## config.mk

```make
export PLATFORM = asap7
export DESIGN_NAME = screen
export DESIGN_NICKNAME = d
export VERILOG_FILES = /design/src/rtl/screen.sv
export SDC_FILE = /design/constraint.sdc
export NUM_CORES = 1
export LEC_CHECK = 0
export BUFFER_PORTS_ARGS = -buffer_cell BUFx2_ASAP7_75t_R
export CORE_UTILIZATION = 55
export CORNER = WC
export DETAILED_ROUTE_END_ITERATION = 6
export HOLD_SLACK_MARGIN = 12.0
export PLACE_DENSITY = 0.76
export SETUP_SLACK_MARGIN = 30.0
export SKIP_LAST_GASP = 1
export SLEW_MARGIN = 10
export SYNTH_ARGS = -nofsm -noshare
export SYNTH_HDL_FRONTEND = slang
export SYNTH_SLANG_ARGS = --single-unit
```

## constraint.sdc

```tcl
# times in ps, capacitances in fF
create_clock -name clk -period 1056 [get_ports clk]
set_clock_uncertainty 5 [all_clocks]
set_input_delay 105.6 -clock clk [delete_from_list [all_inputs] [get_ports clk]]
set_output_delay 105.6 -clock clk [all_outputs]
set_load 1 [all_outputs]
```

## src/rtl/screen.sv

```systemverilog
// screen: UART (Bluetooth) byte receiver driving a solid-colour 640x480@60 VGA frame.
// The last well-framed byte is expanded RGB332 -> 4:4:4 across the visible area.
module screen #(
  parameter int CLKS_PER_BIT = 10417,
  parameter int PIX_DIV      = 4
) (
  input  logic       clk,
  input  logic       rst_n,
  input  logic       get_bluetooth,
  output logic       x_valid,
  output logic       y_valid,
  output logic [3:0] red_out,
  output logic [3:0] green_out,
  output logic [3:0] blue_out,
  output logic [7:0] bt
);

  localparam int CW = $clog2(CLKS_PER_BIT);
  localparam int DW = (PIX_DIV > 1) ? $clog2(PIX_DIV) : 1;

  localparam logic [CW-1:0] BIT_END  = CW'(CLKS_PER_BIT - 1);
  localparam logic [CW-1:0] HALF_END = CW'(CLKS_PER_BIT / 2 - 1);
  localparam logic [DW-1:0] DIV_END  = DW'(PIX_DIV - 1);

  localparam logic [9:0] H_END   = 10'd799;
  localparam logic [9:0] V_END   = 10'd524;
  localparam logic [9:0] H_VIS   = 10'd640;
  localparam logic [9:0] V_VIS   = 10'd480;
  localparam logic [9:0] HS_BEG  = 10'd656;
  localparam logic [9:0] HS_END  = 10'd751;
  localparam logic [9:0] VS_BEG  = 10'd490;
  localparam logic [9:0] VS_END  = 10'd491;

  typedef enum logic [1:0] {
    IDLE,
    START,
    DATA,
    STOP
  } rx_state_e;

  logic            sync1_q, sync2_q;
  rx_state_e       state_q, state_d;
  logic [CW-1:0]   cnt_q, cnt_d;
  logic [2:0]      idx_q, idx_d;
  logic [7:0]      shift_q, shift_d;
  logic [7:0]      bt_q, bt_d;

  logic [DW-1:0]   div_q, div_d;
  logic [9:0]      h_q, h_d;
  logic [9:0]      v_q, v_d;
  logic            hs_q, hs_d;
  logic            vs_q, vs_d;
  logic [3:0]      r_q, r_d;
  logic [3:0]      g_q, g_d;
  logic [3:0]      b_q, b_d;
  logic            tick;
  logic            vis;

  always_comb begin
    state_d = state_q;
    cnt_d   = cnt_q;
    idx_d   = idx_q;
    shift_d = shift_q;
    bt_d    = bt_q;
    unique case (state_q)
      IDLE: begin
        if (!sync2_q) begin
          state_d = START;
          cnt_d   = '0;
        end
      end
      START: begin
        // mid-start-bit recheck rejects short low glitches
        if (cnt_q == HALF_END) begin
          cnt_d   = '0;
          idx_d   = '0;
          state_d = sync2_q ? IDLE : DATA;
        end else begin
          cnt_d = cnt_q + 1'b1;
        end
      end
      DATA: begin
        if (cnt_q == BIT_END) begin
          cnt_d   = '0;
          shift_d = {sync2_q, shift_q[7:1]};
          idx_d   = idx_q + 1'b1;
          if (idx_q == 3'd7) begin
            state_d = STOP;
          end
        end else begin
          cnt_d = cnt_q + 1'b1;
        end
      end
      STOP: begin
        if (cnt_q == BIT_END) begin
          cnt_d   = '0;
          state_d = IDLE;
          if (sync2_q) begin
            bt_d = shift_q;
          end
        end else begin
          cnt_d = cnt_q + 1'b1;
        end
      end
      default: state_d = IDLE;
    endcase
  end

  always_comb begin
    tick  = (div_q == DIV_END);
    div_d = tick ? '0 : div_q + 1'b1;
    h_d   = h_q;
    v_d   = v_q;
    if (tick) begin
      if (h_q == H_END) begin
        h_d = '0;
        v_d = (v_q == V_END) ? '0 : v_q + 1'b1;
      end else begin
        h_d = h_q + 1'b1;
      end
    end
    hs_d = !((h_q >= HS_BEG) && (h_q <= HS_END));
    vs_d = !((v_q >= VS_BEG) && (v_q <= VS_END));
    vis  = (h_q < H_VIS) && (v_q < V_VIS);
    r_d  = vis ? {bt_q[7:5], bt_q[7]} : 4'h0;
    g_d  = vis ? {bt_q[4:2], bt_q[4]} : 4'h0;
    b_d  = vis ? {bt_q[1:0], bt_q[1:0]} : 4'h0;
  end

  always_ff @(posedge clk) begin
    if (!rst_n) begin
      sync1_q <= 1'b1;
      sync2_q <= 1'b1;
      state_q <= IDLE;
      cnt_q   <= '0;
      idx_q   <= '0;
      shift_q <= '0;
      bt_q    <= '0;
      div_q   <= '0;
      h_q     <= '0;
      v_q     <= '0;
      hs_q    <= 1'b1;
      vs_q    <= 1'b1;
      r_q     <= '0;
      g_q     <= '0;
      b_q     <= '0;
    end else begin
      sync1_q <= get_bluetooth;
      sync2_q <= sync1_q;
      state_q <= state_d;
      cnt_q   <= cnt_d;
      idx_q   <= idx_d;
      shift_q <= shift_d;
      bt_q    <= bt_d;
      div_q   <= div_d;
      h_q     <= h_d;
      v_q     <= v_d;
      hs_q    <= hs_d;
      vs_q    <= vs_d;
      r_q     <= r_d;
      g_q     <= g_d;
      b_q     <= b_d;
    end
  end

  assign x_valid   = hs_q;
  assign y_valid   = vs_q;
  assign red_out   = r_q;
  assign green_out = g_q;
  assign blue_out  = b_q;
  assign bt        = bt_q;

endmodule

```

==> results of run 1 <==
[registers in the layout, summed over array words and instances (netlist names)]
name	cells
green_out	3
sync1_q	1
sync2_q	1
shift_q	8
blue_out	2
y_valid	1
v_q	10
bt	8
x_valid	1
h_q	10
idx_q	3
red_out	3
state_q	2
cnt_q	14
div_q	2
[worst max path at each step]
stage	endpoint	cells past startpoint
2_1_floorplan	v_q[7]	6
3_3_place_gp	cnt_q[11]	5
3_5_place_dp	cnt_q[7]	5
4_1_cts	cnt_q[7]	5
5_1_grt	cnt_q[7]	5
6_report	cnt_q[7]	5
[routing by layer]
layer	vias to the layer above	share of wire	GRT usage
M5	0	0.017	0.0217
M6	0	0	0
M7	-	0	0
M3	100	0.48	0.131
M1	1183	-	-
M4	12	0.065	0.0212
M2	1491	0.44	0.156
[metrics by stage]
| step | instance area (sq um) | std cells | hold slack [ps] | total power [mW] |
|---|---|---|---|---|
| floorplan | 45.9 | 356 | 62.4 | 0.0678 |
| global placement | 46.8 | 409 | 63.2 | 0.0680 |
| detailed placement | 46.8 | 409 | 62.7 | 0.0680 |
| CTS | 49.1 | 425 | 31.7 | 0.121 |
| global route | 49.1 | 425 | 24.7 | 0.123 |
| finish | 49.1 | 425 | 34.6 | 0.121 |
[cells in the mapped netlist, drive strengths merged]
| cell type | instances |
|---|---|
| DFFHQN | 69 |
| OR5 | 9 |
| INV | 47 |
| OA21 | 3 |
| AO221 | 1 |
| BUF | 39 |
| AO211 | 1 |
| AND4 | 2 |
| AND3 | 33 |
| OR3 | 26 |
| NOR3 | 1 |
| AND5 | 2 |
| XOR2 | 8 |
| OA211 | 22 |
| AO31 | 1 |
| NOR2 | 5 |
| NAND3 | 1 |
| AND2 | 14 |
| OR4 | 14 |
| OR2 | 8 |
| AO32 | 1 |
| XNOR2 | 3 |
| AO21 | 4 |
| OAI21 | 15 |
| NAND2 | 27 |
[worst max-delay path, stage by stage (launching register included)]
cell	delay, ps
DFFHQNx1	111
INVx1	32
OR4x1	66
OR5x1	129
AO221x1	106
OA211x2	88
[cell usage in the layout, fill, tap and decap left out]
master     n
DFFHQNx1  69
INVx1     47
BUFx2     36
AND3x1    32
NAND2x1   27
OR3x1     26
OA211x2   22
OAI21x1   15
AND2x2    13
OR4x1     12
XOR2x2     8
OR2x2      7
OR5x1      6
NOR2x1     5
AO21x1     4
XNOR2x2    3
OA21x2     3
OR5x2      3
BUFx24     3
AND4x1     2
AND5x1     2
OR4x2      2
INVx3      2
AO221x1    1
AO31x2     1
AO211x2    1
NAND3x1    1
OR2x4      1
AND3x2     1
AND2x4     1
NOR3x1     1
AO32x1     1
BUFx10     1
[kinds of logic after synthesis]
kind of cell           Yosys count
AO/OA/AOI/OAI                   48
XOR/XNOR                        11
buffers and inverters           86
flip-flops                      69
AND/OR/NAND/NOR                142
[final cells by class]
class	count	area share
clock buffer	14	0.0457
tap	66	0.0392
clock inverter	2	0.00297
timing repair buffer	26	0.0386
sequential	69	0.409
inverter	47	0.0418
multi-input combinational	201	0.422
[report_power, final]
group	switching, mW	internal [mW]	leakage [nW]
sequential	0.000598	0.0610	177
clock	0.0219	0.0334	45.5
combinational	0.00177	0.00140	427
total	0.0242	0.0958	650
==> flow_summary.json, run 1 <==
{
  "syn_avg_cell_area_sq_um": 0.129,
  "cp_max_fo": 14,
  "drive_gt1_frac": 0.301,
  "wl_per_cell_microns": 1.55,
  "num_vias": 2786,
  "drv_slew": 0,
  "holdPathStages": 2,
  "fin_crit_ps": 542,
  "start_util": 0.567,
  "finalWorstSetupSlack_ps": 514,
  "min_from": "get_bluetooth",
  "via_per_inst": 6.56,
  "synth_compound_area_frac": 0.124,
  "n_antenna_cell": 0,
  "synth-adder-area-share": 0,
  "leakage_nw": 650,
  "final.period_utilization": 0.514,
  "grt_setup_unrepaired": "no",
  "hold_class": "primary input to register",
  "outcome": "completed",
  "place_ws_ps": 529,
  "ioPinCount": 25,
  "totalWireLength_microns": 657,
  "synthCells": 356,
  "ys_top_cells_by_area": "DFFHQNx1 (44%), AND3x1 (6.1%), BUFx2 (5.9%), OA211x2 (5.6%), NAND2x1 (5.1%)",
  "worst_ir_drop_vdd_mv": 0.806,
  "fin_util": 0.608,
  "clock_sinks": 69,
  "io_buffers": 24,
  "fillerInstances": 412,
  "fp.dieW_microns": 11.1,
  "hold_viol": 0,
  "ys_types": 32,
  "clockBufferDepth": 2,
  "finalSetupViolCount": 0,
  "core_sq_um": 80.8,
  "critPathLaunchType": "register",
  "grt_use_total": 0.0676,
  "synth-seq-area-share": 0.439,
  "r2r-start": "cnt_q[0]",
  "r2r_slack_ps": 514,
  "synth_xor_area_frac": 0.0385,
  "r2r_cells": 5,
  "grt_overflow": 0,
  "numCtsBuffers": 9,
  "synth_comb_area_leader": "simple AND/OR/NAND/NOR gates",
  "pwr_density_cell_mw_per_mm2": 2450,
  "drv_cap": 0,
  "crit_arrival_ps": 627,
  "cts_setup_buffers": 0,
  "cts-root-buf": "BUFx2",
  "htree_levels": 3,
  "syn_nets": 359,
  "wl_m3_microns": 314,
  "nets": 357,
  "tritoncts": "done",
  "grt_pass1_vias": 2619,
  "firstDrtPassIters": 2,
  "path_clk_slew_ps": 53,
  "fin_setup_tns_ps": 0,
  "ys_warn_count": 1,
  "grt_pass1_wl_microns": 1120,
  "min_delay_worst_endpoint": "sync1_q",
  "critPathKind": "register to register",
  "synth_seq_cells": 69,
  "startpoint": "cnt_q[0]",
  "hpwl_microns": 478,
  "area_growth_pct": 7.15,
  "endpoint_kind": "register",
  "dieArea_sq_um": 124,
  "post_cts_resized": 0,
  "synth-simple-area-share": 0.290,
  "grt_max_degree": 27,
  "routabilityCongestion": 0.531,
  "fmax_mhz": 1840,
  "syn_area_sq_um": 45.9,
  "drc": 0,
  "m4_length_microns": 43,
  "drt_iter0_drc": 123,
  "clock_latency_ps": 95,
  "die_h_microns": 11.1,
  "rows": 33,
  "timing.rr.end": "cnt_q[7]",
  "final-seq-area_sq_um": 20.1,
  "crit_required_ps": 1141,
  "netlist.area_leader.share": 0.439,
  "multiInputGateArea_sq_um": 20.8,
  "antenna_left": 0,
  "m2Wirelength_microns": 287,
  "synth_largest_area_cell": "DFFHQNx1",
  "relSlewSlack": 0.554,
  "hold_buffers": 0,
  "tightest_slew_ps": 143
}
Note: power is estimated with default switching activity, not from simulation.
==> inputs of run 2 (changes only) <==
--- a/config.mk
+++ b/config.mk
@@ -5,12 +5,13 @@
 export SDC_FILE = /design/constraint.sdc
 export NUM_CORES = 1
 export LEC_CHECK = 0
+export ABC_AREA = 1
 export BUFFER_PORTS_ARGS = -buffer_cell BUFx2_ASAP7_75t_R
 export CORE_UTILIZATION = 55
 export CORNER = WC
 export DETAILED_ROUTE_END_ITERATION = 6
 export HOLD_SLACK_MARGIN = 12.0
-export PLACE_DENSITY = 0.76
+export PLACE_DENSITY = 0.78
 export SETUP_SLACK_MARGIN = 30.0
 export SKIP_LAST_GASP = 1
 export SLEW_MARGIN = 10
==> constraint.sdc (replaced) <==
# times in ps, capacitances in fF
create_clock -name clk -period 459 [get_ports clk]
set_clock_uncertainty 5 [all_clocks]
set_input_delay 45.9 -clock clk [delete_from_list [all_inputs] [get_ports clk]]
set_output_delay 45.9 -clock clk [all_outputs]
set_load 1 [all_outputs]
==> flow_summary.json, run 2 <==
{
  "outcome": "completed",
  "totalWireLength_microns": 794,
  "yosysMostFrequentCell": "DFFHQNx1",
  "endpoint_kind": "register",
  "comb_power_share": 0.143,
  "grt_use_total": 0.0750,
  "syn_area_sq_um": 53.6,
  "grt_overflow": 0,
  "syn_nets": 432,
  "finalSetupViolCount": 0,
  "start_util": 0.561,
  "synthArstFlopShare": 0,
  "drv_slew": 0,
  "p_sw_uw": 78.4,
  "crit_slowest_cell": "DFFHQNx2",
  "pwr-share-clk": 0.364,
  "num_vias": 3350,
  "p_int_uw": 220,
  "critPathMaxStageDelay_ps": 128,
  "routabilityCongestion": 0.509,
  "n_antenna_cell": 0,
  "via_per_inst": 6.17,
  "ys_types": 32,
  "startpoint": "cnt_q[3]",
  "die_h_microns": 11.9,
  "dieArea_sq_um": 141,
  "cp_common_cell": "OAI21x1",
  "numCtsBuffers": 9,
  "leakage_nw": 730,
  "grt_pass1_wl_microns": 1350,
  "clock_sinks": 69,
  "drt_iter0_drc": 83,
  "grt_setup_unrepaired": "no",
  "drv_cap": 0,
  "tritoncts": "done",
  "wl_per_cell_microns": 1.46,
  "grt_max_degree": 29,
  "cts-root-buf": "BUFx2",
  "crit_arrival_ps": 483,
  "path_cells": "INVx2 > NOR3x1 > NAND2x2 > NOR2x2 > OAI21x1 > OAI21x1 > AOI21x1",
  "synth-seq-area-share": 0.375,
  "core_sq_um": 95.5,
  "ioPinCount": 25,
  "fillerInstances": 501,
  "fin_setup_tns_ps": 0,
  "final_cell_mix": "DFFHQNx1 (66), NOR2x1 (65), INVx1 (58), BUFx2 (52), NAND2x1 (49)",
  "critPathLaunchType": "register",
  "multiInputGateArea_sq_um": 28.8,
  "rows": 36,
  "crit_required_ps": 526,
  "fp.dieW_microns": 11.9,
  "htree_levels": 3,
  "antenna_left": 0,
  "relSlewSlack": 0.410,
  "r2r-start": "cnt_q[3]",
  "final.period_utilization": 0.905,
  "area_growth_pct": 10.4,
  "drive_gt1_frac": 0.234,
  "r2r_slack_ps": 44,
  "cp_max_fo": 10,
  "largest_register_ffs": 14,
  "synth_largest_area_cell": "DFFHQNx1",
  "hold_class": "primary input to register",
  "io_buffers": 24,
  "top_register": "cnt_q",
  "largestRegisters": "cnt_q x14, h_q x10, v_q x10",
  "pwr_density_cell_mw_per_mm2": 5050,
  "firstDrtPassIters": 4,
  "yosys-top-cells-count": "DFFHQNx1 (69), NOR2x1 (66), INVx1 (59), NAND2x1 (49), AOI21x1 (32)",
  "drc": 0,
  "clock_latency_ps": 98,
  "critPathBufInv": 1,
  "synthFlopType": "DFFHQNx1",
  "path_clk_slew_ps": 51,
  "critPathKind": "register to register",
  "grt_pass1_vias": 3169,
  "p_seq_frac": 0.493,
  "ys_warn_count": 1,
  "fin_crit_ps": 415,
  "place_area_sq_um": 56.3,
  "final-seq-area_sq_um": 20.2,
  "fmax_mhz": 2410,
  "hold_viol": 0,
  "netlist.area_leader.share": 0.375,
  "worst_ir_drop_vdd_mv": 2.01,
  "tightest_slew_ps": 189,
  "synth_seq_cells": 69,
  "syn_avg_cell_area_sq_um": 0.125,
  "clockBufferDepth": 2,
  "nets": 470,
  "hpwl_microns": 581,
  "ys_top_cells_by_area": "DFFHQNx1 (38%), NOR2x1 (11%), NAND2x1 (8.0%), AOI21x1 (7.0%), INVx1 (4.8%)",
  "fin_area_sq_um": 59.2,
  "min_from": "get_bluetooth",
  "p_sw_frac": 0.262,
  "synthCells": 429,
  "layout_commonest_cell": "DFFHQNx1",
  "crit_family": "flip-flops"
}
run 2: cells by family (layout without fill, tap and decap cells):
family | Yosys count | in the layout | synth area share
AND/OR/NAND/NOR | 193 | 193 | 0.352
buffers and inverters | 80 | 122 | 0.0881
AO/OA/AOI/OAI | 78 | 78 | 0.158
flip-flops | 69 | 69 | 0.375
XOR/XNOR | 9 | 9 | 0.0269
run 2: metal layers:
metal,track usage,vias up,wire length (microns)
M7,0,-,0
M6,0,0,0
M5,0.0334,0,27
M4,0.0198,25,54
M3,0.146,112,391
M2,0.169,1773,320
M1,-,1440,-
run 2: timing repair:
| action | CTS | global route |
|---|---|---|
| cloned | 0 | 0 |
| gates resized for setup | 1 | 3 |
| setup buffers | 1 | 7 |
| endpoints found under the hold margin | 2 | 0 |
| pin swaps | 1 | 2 |
| endpoints found under the setup margin | 3 | 24 |
| hold buffers | 3 | 0 |
run 2: power by group through the flow:
stage,registers (mW),logic (mW),clock network [mW]
4_1_cts,0.148,0.0417,0.110
2_1_floorplan,0.153,0.0368,0
3_3_place_gp,0.154,0.0394,0
3_5_place_dp,0.154,0.0397,0
6_report,0.147,0.0428,0.109
5_1_grt,0.148,0.0451,0.115
run 2: final timing paths:
check,end,cells after the start
setup / recovery,cnt_q[10],7
hold / removal,sync1_q,4
setup reg to reg,cnt_q[10],7
hold reg to reg,sync2_q,1
run 2: through the flow:
stage | util | hold WS, ps | worst slack (ps) | total power [mW] | instances
after floorplan | - | 45.8 | 61.3 | 0.190 | 429
after global placement | 0.589 | 63.5 | 42.9 | 0.193 | 517
after detailed placement | 0.589 | 65.0 | 38.8 | 0.193 | 517
after CTS | 0.613 | 22.1 | 35.1 | 0.299 | 536
after global routing | 0.620 | 15.1 | 27.6 | 0.308 | 543
final | 0.620 | 28.4 | 43.6 | 0.299 | 543
run 2: final cells by class:
type	instances	share of cell area
inverters	64	0.0497
clock buffers	14	0.0318
well taps	72	0.0355
repair buffers	43	0.0544
clock inverters	1	0.00123
flip-flops and latches	69	0.341
multi-input cells	280	0.487
run 2: worst min-delay path, cell delays in order:
cell   delay [ps]
BUFx2          23
BUFx2          26
BUFx2          26
OR2x2          35
